===== config.mk =====
export PLATFORM = ihp-sg13g2
export DESIGN_NAME = mod_counter_flat
export DESIGN_NICKNAME = d
export VERILOG_FILES = /design/src/rtl/counter_pkg.sv /design/src/rtl/mod_counter_if.sv /design/src/rtl/tick_prescaler.sv /design/src/rtl/mod_counter.sv /design/src/flat_wrapper.sv
export SDC_FILE = /design/constraint.sdc
export NUM_CORES = 1
export LEC_CHECK = 0
export BUFFER_PORTS_ARGS = -buffer_cell sg13g2_buf_2
export CAP_MARGIN = 20
export CORE_MARGIN = 24
export CORE_UTILIZATION = 30
export CTS_CLUSTER_DIAMETER = 40
export DETAILED_ROUTE_END_ITERATION = 8
export SYNTH_ARGS = -nofsm -noshare
export SYNTH_HDL_FRONTEND = slang
export SYNTH_SLANG_ARGS = --single-unit

===== constraint.sdc =====
create_clock -name clk -period 1.46 [get_ports clk]
set_clock_uncertainty 0.05 [all_clocks]
set_input_delay 0.292 -clock clk [delete_from_list [all_inputs] [get_ports clk]]
set_output_delay 0.292 -clock clk [all_outputs]
set_load 0.02 [all_outputs]

===== src/rtl/counter_pkg.sv =====
// rtl/counter_pkg.sv - shared mode encodings for mod_counter
package counter_pkg;

  typedef enum logic [1:0] {
    MODE_WRAP    = 2'b00,
    MODE_SAT     = 2'b01,
    MODE_ONESHOT = 2'b10,
    MODE_RSVD    = 2'b11
  } mode_t;

  // Reserved encoding falls back to wrap behaviour.
  function automatic logic is_wrap_mode(mode_t m);
    return (m != MODE_SAT) && (m != MODE_ONESHOT);
  endfunction

endpackage


===== src/rtl/mod_counter_if.sv =====
// rtl/mod_counter_if.sv - control/status bundle between a counter user and mod_counter
interface mod_counter_if #(
  parameter int WIDTH = 8
);
  import counter_pkg::*;

  logic             ctrl;
  logic             up_dn;
  mode_t            mode;
  logic             load;
  logic [WIDTH-1:0] load_val;
  logic [WIDTH-1:0] count;
  logic             tc;
  logic             wrap_pulse;
  logic             done;

  modport master (
    output ctrl, up_dn, mode, load, load_val,
    input  count, tc, wrap_pulse, done
  );

  modport slave (
    input  ctrl, up_dn, mode, load, load_val,
    output count, tc, wrap_pulse, done
  );

endinterface


===== src/rtl/tick_prescaler.sv =====
// rtl/tick_prescaler.sv - divides enabled cycles into one tick every PRESCALE
module tick_prescaler #(
  parameter int PRESCALE = 1
) (
  input  logic clk,
  input  logic reset,
  input  logic clear,
  input  logic ctrl,
  output logic tick
);

  localparam logic [15:0] LAST = 16'(PRESCALE - 1);

  logic [15:0] pre_cnt;

  assign tick = ctrl && (pre_cnt == LAST);

  always_ff @(posedge clk) begin
    if (reset || clear) begin
      pre_cnt <= '0;
    end else if (ctrl) begin
      pre_cnt <= tick ? '0 : pre_cnt + 16'd1;
    end
  end

endmodule


===== src/rtl/mod_counter.sv =====
// rtl/mod_counter.sv - modulo up/down counter with wrap, saturate and one-shot modes
module mod_counter
  import counter_pkg::*;
#(
  parameter int     WIDTH    = 8,
  parameter longint MODULUS  = 256,
  parameter int     PRESCALE = 1
) (
  input logic           clk,
  input logic           reset,
  mod_counter_if.slave  bus
);

  localparam logic [WIDTH-1:0] MAX_VAL = WIDTH'(MODULUS - 1);

  logic             tick;
  logic [WIDTH-1:0] terminal;
  logic [WIDTH-1:0] count_q, count_d;
  logic             done_q, done_d;
  logic             wrap_q, wrap_d;

  tick_prescaler #(.PRESCALE(PRESCALE)) u_prescaler (
    .clk   (clk),
    .reset (reset),
    .clear (bus.load),
    .ctrl  (bus.ctrl),
    .tick  (tick)
  );

  assign terminal       = bus.up_dn ? MAX_VAL : '0;
  assign bus.tc         = (count_q == terminal);
  assign bus.count      = count_q;
  assign bus.done       = done_q;
  assign bus.wrap_pulse = wrap_q;

  // A tick at the terminal value never steps past the range; the mode decides what happens.
  always_comb begin
    count_d = count_q;
    done_d  = done_q;
    wrap_d  = 1'b0;
    if (bus.load) begin
      count_d = (bus.load_val > MAX_VAL) ? MAX_VAL : bus.load_val;
      done_d  = 1'b0;
    end else if (tick && !done_q) begin
      if (!bus.tc) begin
        count_d = bus.up_dn ? count_q + WIDTH'(1) : count_q - WIDTH'(1);
      end else if (bus.mode == MODE_ONESHOT) begin
        done_d = 1'b1;
      end else if (is_wrap_mode(bus.mode)) begin
        count_d = bus.up_dn ? '0 : MAX_VAL;
        wrap_d  = 1'b1;
      end
    end
  end

  always_ff @(posedge clk) begin
    if (reset) begin
      count_q <= '0;
      done_q  <= 1'b0;
      wrap_q  <= 1'b0;
    end else begin
      count_q <= count_d;
      done_q  <= done_d;
      wrap_q  <= wrap_d;
    end
  end

endmodule


===== src/flat_wrapper.sv =====
// flat-port wrapper written by rule: the top's interface ports become plain ports
module mod_counter_flat import counter_pkg::*;
#(
  parameter int     WIDTH    = 8,
  parameter longint MODULUS  = 256,
  parameter int     PRESCALE = 1
)
  (clk, reset, bus_ctrl, bus_up_dn, bus_mode, bus_load, bus_load_val, bus_count, bus_tc, bus_wrap_pulse, bus_done);
  mod_counter_if #(.WIDTH(WIDTH)) bus_i ();
  input logic clk;
  input logic reset;
  input wire logic [$bits(bus_i.ctrl)-1:0] bus_ctrl;
  input wire logic [$bits(bus_i.up_dn)-1:0] bus_up_dn;
  input wire logic [$bits(bus_i.mode)-1:0] bus_mode;
  input wire logic [$bits(bus_i.load)-1:0] bus_load;
  input wire logic [$bits(bus_i.load_val)-1:0] bus_load_val;
  output wire logic [$bits(bus_i.count)-1:0] bus_count;
  output wire logic [$bits(bus_i.tc)-1:0] bus_tc;
  output wire logic [$bits(bus_i.wrap_pulse)-1:0] bus_wrap_pulse;
  output wire logic [$bits(bus_i.done)-1:0] bus_done;
  assign bus_i.ctrl = bus_ctrl;
  assign bus_i.up_dn = bus_up_dn;
  assign bus_i.mode = bus_mode;
  assign bus_i.load = bus_load;
  assign bus_i.load_val = bus_load_val;
  assign bus_count = bus_i.count;
  assign bus_tc = bus_i.tc;
  assign bus_wrap_pulse = bus_i.wrap_pulse;
  assign bus_done = bus_i.done;
  mod_counter #(.WIDTH(WIDTH), .MODULUS(MODULUS), .PRESCALE(PRESCALE)) u_core (.clk(clk), .reset(reset), .bus(bus_i));
endmodule

# Word level (Yosys, flattened, before mapping)
# Index checks and enable logic that the tools add are counted.
[classes]
addsub = 3
mul = 0
div = 0
order_cmp = 0
n_eq_ne = 6
shifts = 0
muxes = 10
n_bitwise = 2
n_reduce_logical = 11
[op_table]
columns = ["operator", "count"]
rows = [
  ["$mux 8", 8],
  ["$add 16x1->16 const B", 1],
  ["$logic_not 16->1", 1],
  ["$mux 16", 1],
  ["$add 8x1->8 const B", 1],
  ["$eq 8x8->1", 1],
  ["$sub 8x1->8 const B", 1],
  ["$ne 3x3->1 const B", 2],
  ["$reduce_and 3->1", 2],
  ["$reduce_or 5->1", 1],
  ["$logic_and 1x1->1", 3],
  ["$eq 2x2->1 const B", 1],
  ["$ne 2x1->1 const B", 1],
  ["$ne 2x2->1 const B", 1],
  ["$not 1->1", 2],
  ["$reduce_bool 2->1", 1],
  ["$reduce_or 2->1", 1],
  ["$logic_not 1->1", 1],
  ["$logic_or 1x1->1", 1],
  ["$mux 1", 1],
]
[word_totals]
ff_bits = 26
latch_bits = 0
mem_bits_rw = 0
mem_bits_ro = 0
input_bits = 15
output_inout_bits = 11
elab_cells = 36
n_memories = 0

# Depth between registers and ports, before layout
[logic_depth]
depth_word = 7
ltp_mapped = 7
depth_no_buf = 5

# Modules after synthesis
# Synthesis repeated with hierarchy kept, for this count alone.
[hier_totals]
cells_unflattened = 209
area_unflattened_um2 = 3213.3
[by_module_without_submodules]
columns = ["mod", "n_inst", "cells_per_inst", "area_each_um2", "seq_area_each_um2"]
rows = [
  ["mod_counter", 1, 118, 1660.1, 489.9],
  ["tick_prescaler", 1, 91, 1553.1, 783.8],
]

# Least setup slack after synthesis
# OpenSTA, ideal clock, no wires.
[synth_path]
path_kind = "input to register"
startpoint = "in bus_up_dn"
endpoint = "reg u_core.count_q[4] (netlist: u_core.bus.count[4])"
setup_ns = 0.132
t_arrival_ns = 1.088
required_time_ns = 1.278
slack_ns = 0.190
cell_stages = 7
n_path_buf = 2
cell_sequence = "buf_16 -> and3_1 -> nand3_1 -> a221oi_1 -> buf_4 -> or4_1 -> nand4_1"
[synth_between]
elab_chain_len = 6
word_cells_on_any_way = 12
cone_classes = "3 x eq/ne; 8 x mux; 1 x reduce/logical"
[synth_lines]
columns = ["item", "line_no", "text"]
rows = [
  ["from (decl)", "flat_wrapper.sv:13", "input wire logic [$bits(bus_i.up_dn)-1:0] bus_up_dn;"],
  ["parallel branches: the longest is 6 deep, another holds $mux 8", "-", ""],
  ["to (signal assigned)", "mod_counter.sv:62", "count_q <= count_d;"],
  ["to (decl)", "mod_counter.sv:18", "logic [WIDTH-1:0] count_q, count_d;"],
]
# Parallel ways; which one is timed is not known. The select of a mux whose other input is x is not followed.
# A chain may end at the register's enable or synchronous reset.

# Final worst setup path
[layout_path]
startpoint = "reg u_core.count_q[3] (netlist: u_core.bus.count[3])"
endpoint = "out bus_tc"
[layout_between]
elab_chain_len = 1
[layout_lines]
columns = ["item", "line_no", "text"]
rows = [
  ["$eq 8x8->1", "mod_counter.sv:31", "assign bus.tc = (count_q == terminal);"],
  ["to (decl)", "flat_wrapper.sv:18", "output wire logic [$bits(bus_i.tc)-1:0] bus_tc;"],
]
# Every way passes these cells.

==> results.py <==
metrics = {
    "sta": {
        "finalHoldViolations": 0,
        "drv_fanout": 0,
        "worstMarginPinSlew_ns": 0.309,
        "slew_headroom": 0.877,
        "post-route-period-util": 0.940,
        "finalSetupViolCount": 0,
        "setup_slack_ns": 0.0877,
        "maxSlewViolCount": 0,
        "finalCriticalPeriod_ns": 1.37,
        "fmax_mhz": 729,
    },
    "critical_path": {
        "r2r_start": "u_core.u_prescaler.pre_cnt[0]$_SDFFE_PP0P_",
        "start_kind": "flop",
        "required_ns": 1.12,
        "startpoint": "u_core.bus.count[3]$_SDFFE_PP0P_",
        "path_max_fanout": 6,
        "arrival_ns": 1.03,
        "crit_type": "flop to output pin",
        "crit_path_end_kind": "output pin",
    },
    "layout": {
        "antennaDiodeCount": 0,
        "drive_above_1_share": 0.151,
        "area_growth_pct": 16.1,
        "final_cells": 265,
        "final_nets": 280,
        "fill_cells": 674,
        "final_util": 0.362,
    },
    "synth": {
        "yosysWarnings": 1,
        "ys_seq_area_frac": 0.410,
        "synth_ff_type": "dfrbpq_1",
        "ys_ff_latch": 26,
        "synth_top_area_frac": 0.410,
        "yosys-top-cells-count": "26 x dfrbpq_1, 23 x nor2_1, 14 x nand2_1",
        "ys_types": 35,
        "yosysTopAreaCell": "dfrbpq_1",
        "yosysMostFrequentCell": "dfrbpq_1",
        "syn_avg_cell_area_sq_um": 15.4,
        "synthCells": 201,
        "syn_area_sq_mm": 0.00310,
        "synthTopCellsByArea": "dfrbpq_1 41%, xor2_1 6.1%, nor2_1 5.4%",
    },
    "floorplan": {
        "core.rowCount": 26,
        "io_pins": 26,
        "start_util": 0.312,
        "nWellTaps": 0,
        "die_w_um": 150,
        "die_y_um": 150,
        "dieArea_sq_mm": 0.0224,
        "core_area_sq_mm": 0.00995,
    },
    "min_path": {
        "hp-class": "primary input to flop",
        "min-delay-start": "bus_load_val[3]",
    },
    "routing": {
        "drc_errors": 0,
        "ant_nets": 0,
        "dr.pass1.iters": 4,
        "route.vias.total": 1564,
        "via_per_inst": 5.90,
        "wl_um": 6180,
        "drt_iter0_drc": 163,
        "wire_per_inst_um": 23.3,
    },
    "clocking": {
        "cts_tree": "done",
        "clk_path_buf_depth": 2,
        "clock-sinks": 26,
        "htreeDepth": 2,
        "cts_buffers": 5,
        "insertion_delay_ns": 0.20,
        "ctsRootBufferMaster": "buf_4",
        "clk_pin_slew_ns": 0.05,
    },
    "flow_run": {
        "max_cap_viol_count": 0,
    },
    "global_routing": {
        "overflow": 0,
        "grt_pass1_wl_um": 9810,
        "grt_pass1_vias": 1578,
        "grt_start_max_net_pins": 9,
        "grtUsageTotal": 0.0391,
        "antenna_found_initial": 0,
    },
    "placed_design": {
        "dp_cells": 258,
        "dp_hpwl_um": 4840,
        "port_buffers": 25,
        "gp_congestion": 0.464,
        "post-place-ws_ns": -0.0182,
    },
    "power": {
        "power.leakage_uw": 0.404,
        "pwr_density_cell_mw_per_mm2": 411,
        "finalPower_uw": 1480,
        "peakVddDrop_mv": 2.75,
    },
    "outcome": {
        "status": "completed",
    },
}
## cell families (layout without fill, tap and decap cells)
family	after synthesis	in the layout	share of synthesized area
simple gates	119	119	0.375
flops	26	26	0.410
compound gates	19	19	0.0642
xor+xnor	17	17	0.0795
buf+inv	17	56	0.0567
mux	2	2	0.0123
other cells	1	26	0.00234
## layout make-up
type                            count  area [sq um]  share of cell area
Timing Repair Buffer               42           367               0.102
Multi-Input combinational cell    157          1650               0.459
Tie cell                           26           189              0.0524
Sequential cell                    26          1270               0.353
Inverter                            7          38.1              0.0106
Clock inverter                      2          10.9             0.00302
Clock buffer                        5          72.6              0.0201
## timing repair
item	4_1_cts	5_1_grt
setup buffers	0	0
resized for setup	0	3
endpoints found under the setup margin	0	7
hold buffers	0	0
## registers in the layout, summed over array words and instances, names as in the netlist
| signal | count |
|---|---|
| u_core.bus.count | 8 |
| u_core.u_prescaler.pre_cnt | 16 |
| u_core.bus.wrap_pulse | 1 |
| u_core.bus.done | 1 |
## metrics by stage
stage          hold WS (ns)  setup TNS (ns)  area, sq um
2_1_floorplan         0.271               0         3290
3_3_place_gp          0.281               0         3510
3_5_place_dp          0.277         -0.0663         3510
4_1_cts               0.244               0         3590
5_1_grt               0.251        -0.00287         3600
6_report              0.248               0         3600
## path summary, 6_finish.rpt
kind	slack, ns	depth (start not counted)	end
max	0.09	4	bus_tc
max reg2reg	0.15	6	u_core.u_prescaler.pre_cnt[8]$_SDFFE_PP0P_
min	0.25	3	u_core.bus.count[3]$_SDFFE_PP0P_
min reg2reg	0.28	1	u_core.bus.wrap_pulse$_SDFF_PP0_
## metal layers
layer   track usage  part of all wire  wire, um  up-vias
Metal5            0                 0         0        -
Metal4            0             0.023       142        0
Metal3       0.0562              0.41      2550       32
Metal2        0.106              0.56      3490      692
Metal1            -                 -         -      840
## power by group
| part | switching [uW] | total (uW) | internal (uW) |
|---|---|---|---|
| clock network | 167 | 299 | 131 |
| logic | 105 | 180 | 75.2 |
| registers | 17.5 | 1000 | 986 |
| total | 290 | 1480 | 1190 |
## placed cells by master (no fill, tap or decap), types with 3 or more instances in the layout
cell	instances
or4_1	4
tiehi	26
nor2b_1	3
and4_1	6
buf_1	14
and3_1	3
inv_1	9
buf_4	7
nand3_1	10
a21oi_1	7
nor3_1	4
buf_2	26
a22oi_1	6
and2_1	9
nand4_1	11
dfrbpq_1	26
nor2_1	23
a221oi_1	3
nand2b_1	7
xnor2_1	4
nor4_1	11
or2_1	3
nand2_1	14
xor2_1	13
nand3b_1	4
## worst max-delay path: stages (launching register included)
cell and delay, ns:
dfrbpq_1 0.26, and4_1 0.21, a22oi_1 0.12, a21oi_2 0.11, buf_2 0.13
Power figures use the tool's default switching activity.
